**src/rtl/fm_demod_decimator_if.sv**
```systemverilog
// Sample-stream bundle between the demodulator controller and the decimator:
// input strobe/config and the FIFO drain handshake toward the sample sink.
interface fm_demod_decimator_if #(parameter int FIFO_DEPTH = 4);
   localparam int LEVEL_W = $clog2(FIFO_DEPTH) + 1;

   logic                     enable;
   logic [2:0]               decim;
   logic                     dc_block;
   logic signed [15:0]       signal_in;
   logic signed [15:0]       out_data;
   logic                     out_valid;
   logic                     out_ready;
   logic [LEVEL_W-1:0]       level;
   logic                     overflow;

   modport master (
      output enable, decim, dc_block, signal_in, out_ready,
      input  out_data, out_valid, level, overflow
   );

   modport slave (
      input  enable, decim, dc_block, signal_in, out_ready,
      output out_data, out_valid, level, overflow
   );
endinterface

```
**src/rtl/fm_demod_decimator.sv**
```systemverilog
// Block-average decimator with optional leaky DC removal and a small FWFT
// output FIFO drained over valid/ready.
module fm_demod_decimator #(
   parameter int FIFO_DEPTH = 4,
   parameter int DC_SHIFT   = 8
) (
   input  logic                 clk,
   input  logic                 rst,
   fm_demod_decimator_if.slave  bus
);
   localparam int LEVEL_W = $clog2(FIFO_DEPTH) + 1;
   localparam int PW      = $clog2(FIFO_DEPTH);
   localparam int EW      = 16 + DC_SHIFT;

   logic signed [22:0]  acc;
   logic [6:0]          count;
   logic [2:0]          decim_r;
   logic [2:0]          decim_eff;
   logic [6:0]          last_idx;
   logic signed [22:0]  sum;
   logic signed [22:0]  mean_full;

   logic                s1_valid;
   logic signed [15:0]  s1_mean;

   logic signed [EW-1:0] dc_est;
   logic signed [EW-1:0] est_full;
   logic signed [16:0]   y17;
   logic signed [15:0]   y_sat;
   logic                 s2_valid;
   logic signed [15:0]   s2_y;

   logic [15:0]          mem [FIFO_DEPTH];
   logic [PW-1:0]        wr_ptr;
   logic [PW-1:0]        rd_ptr;
   logic [LEVEL_W-1:0]   level_r;
   logic                 ovf_r;
   logic                 full;
   logic                 pop;
   logic                 push_ok;

   // The block length is taken from the live decim input only at block start.
   assign decim_eff = (count == 7'd0) ? bus.decim : decim_r;
   assign last_idx  = 7'((8'd1 << decim_eff) - 8'd1);
   assign sum       = acc + {{7{bus.signal_in[15]}}, bus.signal_in};
   assign mean_full = sum >>> decim_eff;

   always_ff @(posedge clk or posedge rst) begin
      if (rst) begin
         acc      <= '0;
         count    <= '0;
         decim_r  <= '0;
         s1_valid <= 1'b0;
         s1_mean  <= '0;
      end else begin
         s1_valid <= 1'b0;
         if (bus.enable) begin
            if (count == 7'd0)
               decim_r <= bus.decim;
            if (count == last_idx) begin
               s1_mean  <= mean_full[15:0];
               s1_valid <= 1'b1;
               acc      <= '0;
               count    <= '0;
            end else begin
               acc   <= sum;
               count <= count + 7'd1;
            end
         end
      end
   end

   assign est_full = dc_est >>> DC_SHIFT;
   assign y17      = {s1_mean[15], s1_mean} - est_full[16:0];

   always_comb begin
      y_sat = y17[15:0];
      if (!y17[16] && y17[15])
         y_sat = 16'sh7fff;
      else if (y17[16] && !y17[15])
         y_sat = 16'sh8000;
   end

   always_ff @(posedge clk or posedge rst) begin
      if (rst) begin
         s2_valid <= 1'b0;
         s2_y     <= '0;
         dc_est   <= '0;
      end else begin
         s2_valid <= s1_valid;
         if (!bus.dc_block)
            dc_est <= '0;
         if (s1_valid) begin
            if (bus.dc_block) begin
               s2_y   <= y_sat;
               dc_est <= dc_est + {{(EW-17){y17[16]}}, y17};
            end else begin
               s2_y <= s1_mean;
            end
         end
      end
   end

   // A pop frees the head slot, so a push into a full FIFO succeeds alongside it.
   assign full    = (level_r == LEVEL_W'(FIFO_DEPTH));
   assign pop     = (level_r != '0) && bus.out_ready;
   assign push_ok = s2_valid && (!full || pop);

   always_ff @(posedge clk) begin
      if (push_ok)
         mem[wr_ptr] <= s2_y;
   end

   always_ff @(posedge clk or posedge rst) begin
      if (rst) begin
         wr_ptr  <= '0;
         rd_ptr  <= '0;
         level_r <= '0;
         ovf_r   <= 1'b0;
      end else begin
         if (push_ok)
            wr_ptr <= wr_ptr + PW'(1);
         if (pop)
            rd_ptr <= rd_ptr + PW'(1);
         if (push_ok && !pop)
            level_r <= level_r + LEVEL_W'(1);
         else if (!push_ok && pop)
            level_r <= level_r - LEVEL_W'(1);
         if (s2_valid && !push_ok)
            ovf_r <= 1'b1;
      end
   end

   assign bus.out_valid = (level_r != '0);
   assign bus.out_data  = bus.out_valid ? mem[rd_ptr] : '0;
   assign bus.level     = level_r;
   assign bus.overflow  = ovf_r;
endmodule

```
**src/flat_wrapper.sv**
```systemverilog
// flat-port wrapper written by rule: the top's interface ports become plain ports
module fm_demod_decimator_flat 
#(
   parameter int FIFO_DEPTH = 4,
   parameter int DC_SHIFT   = 8
)
  (clk, rst, bus_enable, bus_decim, bus_dc_block, bus_signal_in, bus_out_ready, bus_out_data, bus_out_valid, bus_level, bus_overflow);
  fm_demod_decimator_if #(.FIFO_DEPTH(FIFO_DEPTH)) bus_i ();
  input  logic clk;
  input  logic rst;
  input wire logic [$bits(bus_i.enable)-1:0] bus_enable;
  input wire logic [$bits(bus_i.decim)-1:0] bus_decim;
  input wire logic [$bits(bus_i.dc_block)-1:0] bus_dc_block;
  input wire logic [$bits(bus_i.signal_in)-1:0] bus_signal_in;
  input wire logic [$bits(bus_i.out_ready)-1:0] bus_out_ready;
  output wire logic [$bits(bus_i.out_data)-1:0] bus_out_data;
  output wire logic [$bits(bus_i.out_valid)-1:0] bus_out_valid;
  output wire logic [$bits(bus_i.level)-1:0] bus_level;
  output wire logic [$bits(bus_i.overflow)-1:0] bus_overflow;
  assign bus_i.enable = bus_enable;
  assign bus_i.decim = bus_decim;
  assign bus_i.dc_block = bus_dc_block;
  assign bus_i.signal_in = bus_signal_in;
  assign bus_i.out_ready = bus_out_ready;
  assign bus_out_data = bus_i.out_data;
  assign bus_out_valid = bus_i.out_valid;
  assign bus_level = bus_i.level;
  assign bus_overflow = bus_i.overflow;
  fm_demod_decimator #(.FIFO_DEPTH(FIFO_DEPTH), .DC_SHIFT(DC_SHIFT)) u_core (.clk(clk), .rst(rst), .bus(bus_i));
endmodule
```
**config.mk**
```make
export PLATFORM = asap7
export DESIGN_NAME = fm_demod_decimator_flat
export DESIGN_NICKNAME = d
export VERILOG_FILES = /design/src/rtl/fm_demod_decimator_if.sv /design/src/rtl/fm_demod_decimator.sv /design/src/flat_wrapper.sv
export SDC_FILE = /design/constraint.sdc
export NUM_CORES = 1
export LEC_CHECK = 0
export ABC_AREA = 1
export BUFFER_PORTS_ARGS = -buffer_cell BUFx2_ASAP7_75t_R
export CAP_MARGIN = 25
export CORE_MARGIN = 2.5
export CORE_UTILIZATION = 45
export CORNER = WC
export CTS_BUF_LIST = BUFx16f_ASAP7_75t_R
export DETAILED_ROUTE_END_ITERATION = 10
export GPL_TIMING_DRIVEN = 1
export PLACE_DENSITY = 0.7
export RECOVER_POWER = 100
export SLEW_MARGIN = 20
export SYNTH_ARGS = -nofsm -noshare
export SYNTH_HDL_FRONTEND = slang
export SYNTH_SLANG_ARGS = --single-unit
export TNS_END_PERCENT = 20
```
**constraint.sdc**
```tcl
# times in ps, capacitances in fF
create_clock -name clk -period 929 [get_ports clk]
set_clock_uncertainty 10 [all_clocks]
set_input_delay 92.9 -clock clk [delete_from_list [all_inputs] [get_ports clk]]
set_output_delay 92.9 -clock clk [all_outputs]
set_load 1 [all_outputs]
```
==> reports/metrics.csv, run 1 <==
metric;value;unit
p_leak;2420;nW
routed-wl-m3;2080;um
rows;75;
syn_to_final_growth;8.54;%
final_layout_size_suffix_gt1_share;21.9;%
yosysWarningCount;1;
dp_slack;26.6;ps
start_util;46.2;%
final_cell_area;210;sq um
wl_per_cell;2.14;um
coreArea;418;sq um
cellPowerDensity;5400;nW/um^2
clock_latency;99;ps
final_cell_mix;AO21x1 (220), NOR2x1 (185), INVx1 (183);
place_congestion;0.592;
clkTransAtPathRegs;19;ps
yosysUniqueCellTypes;42;
final_util;50.2;%
port_buffers;44;
worst_pin_slew;485;ps
ys_ff_latch;163;
yosys.area.top_type;DFFASRHQNx1;
die_height;25.7;um
grt_max_degree;67;
grt_pass1_vias;12300;
m2Wirelength;1570;um
totalPowerFinal;1.13;mW
ctsRootBufferMaster;BUFx16f;
drt_iter0_drc;232;
fmax;1100;MHz
ant_nets;0;
syn_area;193;sq um
drt_pass1_iterations;4;
antenna_cells;0;
r2r_slack;16;ps
setup_viol;0;
worstHoldPathType;in2reg;
slew_headroom;-51.5;%
drc_errors;0;
arrival;952;ps
dpl_cell_area;201;sq um
routed_via_density;7.26;
die-area;661;sq um
cts_tree;built;
critical_path_class;reg2reg;
clk_path_buf_depth;2;
grtUsageTotal;7.19;%
peakVddDrop;2.42;mV
htree_levels;4;
yosys_most_used_dff;DFFASRHQNx1;
slew_viol_final;134;
synth_area_leaders;DFFASRHQNx1 (19%), AO21x1 (10%), DFFHQNx1 (9.7%);
fin_crit_sh;98.2;%
syn_inst;1574;
cts_buffers;17;
clock-sinks;163;
routed-wl-m4;295;um
start_kind;register;
drt_wl_total;3990;um
yosysSeqAreaShare;29.1;%
min_period;913;ps
gr-total-overflow;0;
crit_path_end_kind;register;
syn_area_per_cell;0.123;sq um
pin_count;45;
postCtsHoldBufs;0;
hold_violations;0;
die_width;25.7;um
drv_cap;0;
status;finished with violations;
grt_pass1_wl;6280;um
violations;max-slew violations;
layout_setup_ws;16.4;ps
cp_max_fo;5;
layout_commonest_cell;AO21x1;
required;969;ps
fin_nets;1732;
synth_top_area_share;19.4;%
vias;13500;
dpl.hpwl;3100;um
async_flop_share;60.7;%
fill_cells;2137;
## routing by layer
metal  part of all wire (%)  GRT usage (%)  vias up
M7                        0              0        -
M6                        0              0        0
M5                      1.2           1.12        0
M4                      7.4           1.83       40
M3                       52           15.3      526
M2                       39           16.4     7660
M1                        -              -     5303
## registers in the layout, indices dropped and copies added (netlist names)
name                 flops
u_core.rd_ptr            2
u_core.acc              23
u_core.s2_valid          1
u_core.count             7
u_core.mem              64
u_core.bus.level         3
u_core.s1_valid          1
u_core.bus.overflow      1
u_core.s2_y             16
u_core.s1_mean          16
u_core.wr_ptr            2
u_core.dc_est           24
u_core.decim_r           3
## final timing paths
path / start / endpoint / depth (start not counted)
setup / recovery: u_core.s1_mean[3] / u_core.dc_est[22] / 17
hold / removal: bus_out_ready / u_core.bus.overflow / 3
setup reg to reg: u_core.s1_mean[3] / u_core.dc_est[22] / 17
hold reg to reg: u_core.bus.overflow / u_core.bus.overflow / 1
max in group asynchronous: rst / u_core.dc_est[21] / 3
min in group asynchronous: rst / u_core.acc[0] / 2
## synth_stat cells (3+ instances only)
master / number
AND2x2: 71
AND3x1: 20
AND4x1: 3
AO21x1: 220
AO22x1: 17
AO32x1: 3
AOI21x1: 141
AOI22x1: 18
BUFx2: 63
BUFx3: 11
BUFx4f: 6
DFFASRHQNx1: 99
DFFHQNx1: 64
FAx1: 7
INVx1: 180
INVx2: 6
INVx3: 3
NAND2x1: 117
NAND2x2: 9
NAND3x1: 18
NOR2x1: 185
NOR2x2: 8
NOR3x1: 11
OA21x2: 52
OAI21x1: 103
OAI22x1: 11
OR2x2: 4
OR3x1: 12
XNOR2x2: 39
XOR2x2: 57
## timing repair
| item | CTS | global route |
|---|---|---|
| setup endpoints to repair | 0 | 5 |
| gates resized for setup | 0 | 1 |
| setup buffers | 0 | 10 |
| hold endpoints to repair | 0 | 0 |
## cell families (layout without fill, tap and decap cells)
kind of cell	count (synthesis)	in the layout	share of synthesized area, %
AO/OA/AOI/OAI	572	572	31.6
XOR/XNOR	98	98	8.15
adder cells (fa/ha/maj)	8	8	0.808
buffers and inverters	271	313	7.73
flip-flops	163	163	29.1
other	1	99	0.0226
AND/OR/NAND/NOR	461	461	22.6
## worst max-delay path: stages (launching register included)
cell         delay, ps
DFFASRHQNx1        114
XNOR2x2             78
NAND2x2             36
NOR2x1              28
NAND2x1             34
AOI21x1             28
OAI21x1             41
AND3x1              48
OA211x2             45
FAx1               114
XNOR2x2             81
AO21x1              43
AOI21x1             21
INVx1               25
AO21x1              49
AOI21x1             25
AOI21x1             19
AOI21x1             23
## final cells by class
type / instances / area (sq um) / area share (%)
Multi-Input combinational cell: 1139 / 122 / 58.2
Inverter: 190 / 8.51 / 4.06
Clock buffer: 19 / 6.09 / 2.91
Clock inverter: 13 / 1.43 / 0.681
Tie cell: 99 / 4.33 / 2.07
Tap cell: 150 / 4.37 / 2.09
Timing Repair Buffer: 91 / 6.72 / 3.21
Sequential cell: 163 / 56.2 / 26.8
## power by group
group          switching (mW)  leakage (nW)  total [mW]  internal, mW
combinational           0.392          1820       0.695         0.301
sequential             0.0380           447       0.249         0.210
clock                  0.0740           149       0.188         0.114
## through the flow
stage	hold slack, ps	std cells	setup TNS, ps
4_1_cts	21.3	1852	0
2_1_floorplan	68.1	1672	0
5_1_grt	43.9	1864	-1.09
3_5_place_dp	72.4	1820	0
6_report	44.1	1864	0
3_3_place_gp	72.0	1820	0
(Power assumes the default switching activity.)
==> run 2, diff against run 1 <==
Settings changed: PLACE_DENSITY 0.7 to unset.
==> run 2 against run 1 <==
  * Sequential power hardly changed
  * Final cell count is 0.32% lower
  * Via count down 0.69%
  * The flow still finishes with violations (max-slew violations)
  * Routed wire length up 4.9%
  * Highest routed layer unchanged
  * Total power up 0.33%
  * Die area unchanged
  * Count of clock-buffer cells in the layout stayed put
==> reports/metrics.csv, run 2 (synthesized netlist as in run 1, its figures left out) <==
metric;value;unit;change
crit_slowest_cell;DFFASRHQNx1;;
grt_pass1_wl;6530;um;+4.0%
clock-sinks;163;;unchanged
totalPowerFinal;1.14;mW;+0.33%
place_congestion;0.597;;+0.81%
slowest_delay;118;ps;+4 ps
cp_max_fo;10;;+5
drv_cap;0;;unchanged
setup_viol;0;;unchanged
final_cell_area;210;sq um;about the same
r2r_cells;17;;unchanged
seqCellArea;56.2;sq um;unchanged
crit_chain;XNOR2x2 > NAND2x2 > NOR2x1 > NAND2x1 > AOI21x1 > OAI21x1 > AND3x1 > OA211x2 > FAx1 > BUFx2 > XOR2x2 > AND2x2 > AND3x1 > AND3x1 > AND2x2 > OAI21x1 > AOI21x1;;
coreArea;418;sq um;unchanged
grt_setup_unrepaired;no;;
slew_headroom;-78.5;%;-27 points
multi_input_area;122;sq um;about the same
reg_top3;u_core.mem (64), u_core.dc_est (24), u_core.acc (23);;
ant_nets;0;;unchanged
worst_pin_slew;571;ps;+86.2 ps
clkTransAtPathRegs;18;ps;about the same
htree_levels;4;;unchanged
start_util;46.2;%;unchanged
antenna_cells;0;;unchanged
die_width;25.7;um;unchanged
crit_path_end_kind;register;;
syn_to_final_growth;8.47;%;about the same
port_buffers;44;;unchanged
postCtsHoldBufs;0;;unchanged
cellPowerDensity;5420;nW/um^2;+0.40%
drt_iter0_drc;255;;+9.9%
path_buf_inv;1;;unchanged
dpl_cell_area;202;sq um;+0.13%
start_kind;register;;
timing.setup.tns;0;ps;unchanged
peakVddDrop;2.68;mV;+11%
final_layout_size_suffix_gt1_share;21.7;%;-0.27 points
regMostFlops;u_core.mem;;
critical_path_class;reg2reg;;
gr-total-overflow;0;;unchanged
wl_per_cell;2.25;um;+5.2%
die_height;25.7;um;unchanged
slew_viol_final;134;;unchanged
drt_wl_total;4180;um;+4.9%
arrival;934;ps;-18 ps
worst_hold_path.endpoint;u_core.bus.overflow;;
crit_cells;17;;unchanged
grtUsageTotal;7.63;%;+0.44 points
cts_buffers;17;;unchanged
path_delay_family;simple AND/OR/NAND/NOR gates;;
fin_nets;1726;;-0.35%
grt_pass1_vias;12200;;-0.79%
ctsRootBufferMaster;BUFx16f;;
dpl.hpwl;3240;um;+4.5%
layout_commonest_cell;AO21x1;;
required;967;ps;-2 ps
min_period;896;ps;-16.2 ps
largest_register_ff_count;64;;unchanged
pin_count;45;;unchanged
routed_via_density;7.23;;-0.37%
fill_cells;2256;;+5.6%
vias;13400;;-0.69%
hold_violations;0;;unchanged
clk_path_buf_depth;2;;unchanged
hp-start;bus_out_ready;;
drt_pass1_iterations;4;;unchanged
worst_hold_path.num_cells;3;;unchanged
clock_latency;92;ps;-7 ps
cts_tree;built;;
fin_crit_sh;96.5;%;-1.7 points
worstHoldPathType;in2reg;;
p_leak;2420;nW;-0.19%
violations;max-slew violations;;
status;finished with violations;;
fmax;1120;MHz;+1.8%
drc_errors;0;;unchanged
cts_resized;0;;unchanged
cts_setup_buffers;0;;unchanged
final_cell_mix;AO21x1 (220), NOR2x1 (186), INVx1 (182);;
grt_max_degree;78;;+16%
die-area;661;sq um;unchanged
r2r_slack;33;ps;+16 ps
rows;75;;unchanged
critPathMostFrequentCell;AND3x1;;
rr_startpoint;u_core.s1_mean[6];;
timing.rr.end;u_core.dc_est[22];;
[run 2: through the flow]
step	setup WS, ps	instances	hold WS (ps)	utilization [%]
5_1_grt	3.98	1858	33.5	50.2
4_1_cts	43.2	1855	12.0	50.2
6_report	32.6	1858	37.4	50.2
3_5_place_dp	49.2	1823	73.7	48.3
2_1_floorplan	70.8	1672	68.1	-
3_3_place_gp	55.8	1823	72.5	48.3
[run 2: power by group]
group	switching [mW]	internal, mW	leakage, nW	total, mW
Combinational	0.394	0.298	1820	0.693
Sequential	0.0394	0.210	447	0.250
Clock	0.0773	0.115	153	0.193
[run 2: area by class of cell]
type	count	share of cell area, %
Tap cell	150	2.09
Clock buffer	19	2.91
Sequential cell	163	26.8
Timing Repair Buffer	85	3.00
Inverter	190	4.07
Tie cell	99	2.07
Multi-Input combinational cell	1139	58.2
Clock inverter	13	0.849
[run 2: worst max path at each step]
stage                              endpoint  slack, ps              start
final                     u_core.dc_est[22]         33  u_core.s1_mean[6]
after global routing      u_core.dc_est[22]          4  u_core.s1_mean[2]
after CTS                 u_core.dc_est[22]         43  u_core.s1_mean[6]
after detailed placement  u_core.dc_est[22]         49  u_core.s1_mean[6]
after global placement    u_core.dc_est[22]         56  u_core.s1_mean[6]
after floorplan           u_core.dc_est[22]         71  u_core.dc_est[12]
[run 2: worst min-delay path, cell delays in order]
cell and delay [ps]:
BUFx2 21, OR4x1 29, OAI21x1 15
[run 2: per-layer routing]
metal,global-route usage [%],vias to the layer above,routed length (um)
M7,0,-,0
M6,0,0,0
M5,1.77,0,86
M4,1.92,65,257
M3,15.7,479,2120
M2,17.5,7600,1720
M1,-,5291,-
==> run 3, diff against run 2 <==
Settings changed: CORE_ASPECT_RATIO set to 1.2, PLACE_DENSITY set to 0.73.
==> run 3 against run 2 <==
  * The flow still finishes with violations (max-slew violations)
  * Worst setup slack got worse by 13 ps
  * Non-clock buffer count rose by 10
  * Largest cell class unchanged
  * Combinational power rose by 1%
  * Fmax fell by 1.4%
  * Critical path type unchanged
  * Die area rose by 0.13%
==> reports/metrics.csv, run 3 (synthesized netlist as in run 1, its figures left out) <==
metric;value;unit;change
status;finished with violations;;
violations;max-slew violations;;
final_cell_area;210;sq um;+0.45%
largest_register_ff_count;64;;unchanged
pin_count;45;;unchanged
final_layout_size_suffix_gt1_share;22.1;%;+0.40 points
coreArea;422;sq um;+1.1%
timing.setup.tns;0;ps;unchanged
worstHoldPathType;in2reg;;
port_buffers;44;;unchanged
dpl_cell_area;202;sq um;+0.30%
cts_buffers;17;;unchanged
layout_setup_ws;19.6;ps;-12.9 ps
drt_wl_total;3990;um;-4.5%
reg_top3;u_core.mem (64), u_core.dc_est (24), u_core.acc (23);;
grt_pass1_vias;12500;;+2.0%
worst_hold_path.endpoint;u_core.bus.overflow;;
drc_errors;0;;unchanged
ant_nets;0;;unchanged
clk_path_buf_depth;2;;unchanged
worst_pin_slew;535;ps;-36.4 ps
slew_viol_final;134;;unchanged
slew_headroom;-67.1;%;+11 points
start_kind;register;;
setup_viol;0;;unchanged
final_cell_mix;AO21x1 (220), NOR2x1 (186), INVx1 (183);;
start_util;45.7;%;-0.51 points
ctsRootBufferMaster;BUFx16f;;
cts_resized;0;;unchanged
p_leak;2420;nW;+0.29%
dpl.hpwl;3180;um;-1.9%
clkTransAtPathRegs;19;ps;about the same
required;968;ps;about the same
layout_commonest_cell;AO21x1;;
crit_path_end_kind;register;;
grt_max_degree;63;;-19%
die-area;662;sq um;+0.13%
fmax;1100;MHz;-1.4%
hp-start;bus_out_ready;;
timing.rr.end;u_core.dc_est[22];;
rr_startpoint;u_core.s1_mean[6];;
min_period;909;ps;+12.9 ps
place_congestion;0.612;;+2.5%
arrival;948;ps;+14 ps
cellPowerDensity;5390;nW/um^2;-0.57%
vias;13500;;+0.11%
worst_hold_path.num_cells;3;;unchanged
htree_levels;4;;unchanged
cts_setup_buffers;0;;unchanged
die_height;27.7;um;+7.7%
drv_cap;0;;unchanged
r2r_cells;18;;+1
critical_path_class;reg2reg;;
cp_max_fo;5;;-5
drt_iter0_drc;226;;-11%
routed_via_density;7.14;;-1.3%
die_width;23.9;um;-7.0%
totalPowerFinal;1.14;mW;-0.13%
gr-total-overflow;0;;unchanged
clock_latency;99;ps;+7 ps
regMostFlops;u_core.mem;;
grtUsageTotal;7.31;%;-0.32 points
fin_nets;1736;;+0.58%
clock-sinks;163;;unchanged
postCtsHoldBufs;0;;unchanged
drt_pass1_iterations;4;;unchanged
r2r_slack;20;ps;-13 ps
wl_per_cell;2.12;um;-5.9%
cts_tree;built;;
dp_slack;23.9;ps;-25.3 ps
peakVddDrop;2.32;mV;-13%
grt_pass1_wl;6320;um;-3.2%
fin_crit_sh;97.9;%;+1.4 points
antenna_cells;0;;unchanged
syn_to_final_growth;8.95;%;
rows;83;;+11%
hold_violations;0;;unchanged
## run 3: metal layers
layer  wire, um  up-vias  global-route usage [%]
M1            -     5309                       -
M6            0        0                       0
M5           63        0                    1.43
M2         1430     7494                    15.4
M3         2200      591                    16.7
M4          300       56                    1.45
M7            0        -                       0
## run 3: critical path, stage by stage (launching register included)
cell,delay (ps)
DFFASRHQNx1,116
XNOR2x2,90
NAND2x2,29
NOR2x1,20
NAND2x1,36
AOI21x1,31
OAI21x1,42
AND3x1,48
OA211x2,45
FAx1,89
BUFx3,43
XNOR2x2,61
AO21x1,44
AOI21x1,22
INVx1,27
AO21x1,50
AOI21x1,26
AOI21x1,19
AOI21x1,23
## run 3: cell type report
cell class | count | area, sq um
Sequential cell | 163 | 56.2
Fill cell | 2094 | 212
Multi-Input combinational cell | 1139 | 122
Clock buffer | 18 | 5.77
Tap cell | 166 | 4.84
Inverter | 190 | 8.51
Timing Repair Buffer | 95 | 6.97
Tie cell | 99 | 4.33
Clock inverter | 14 | 1.90
## run 3: power breakdown
part	switching (mW)	internal, mW
registers	0.0362	0.210
clock network	0.0761	0.111
logic	0.397	0.302
## run 3: stage by stage
step,instances,hold slack [ps],utilization (%)
6_report,1884,32.6,49.8
5_1_grt,1884,33.6,49.8
4_1_cts,1874,31.5,49.7
3_5_place_dp,1842,74.6,47.9
3_3_place_gp,1842,72.2,47.9
2_1_floorplan,1672,68.1,-
## run 3: how the worst max path moves through the flow
stage | startpoint | end | cells after the start
floorplan | u_core.dc_est[12] | u_core.dc_est[22] | 19
global placement | u_core.s1_mean[3] | u_core.dc_est[22] | 17
detailed placement | u_core.s1_mean[5] | u_core.dc_est[22] | 17
CTS | u_core.s1_mean[5] | u_core.dc_est[22] | 17
global route | u_core.s1_mean[5] | u_core.dc_est[22] | 18
finish | u_core.s1_mean[6] | u_core.dc_est[22] | 18
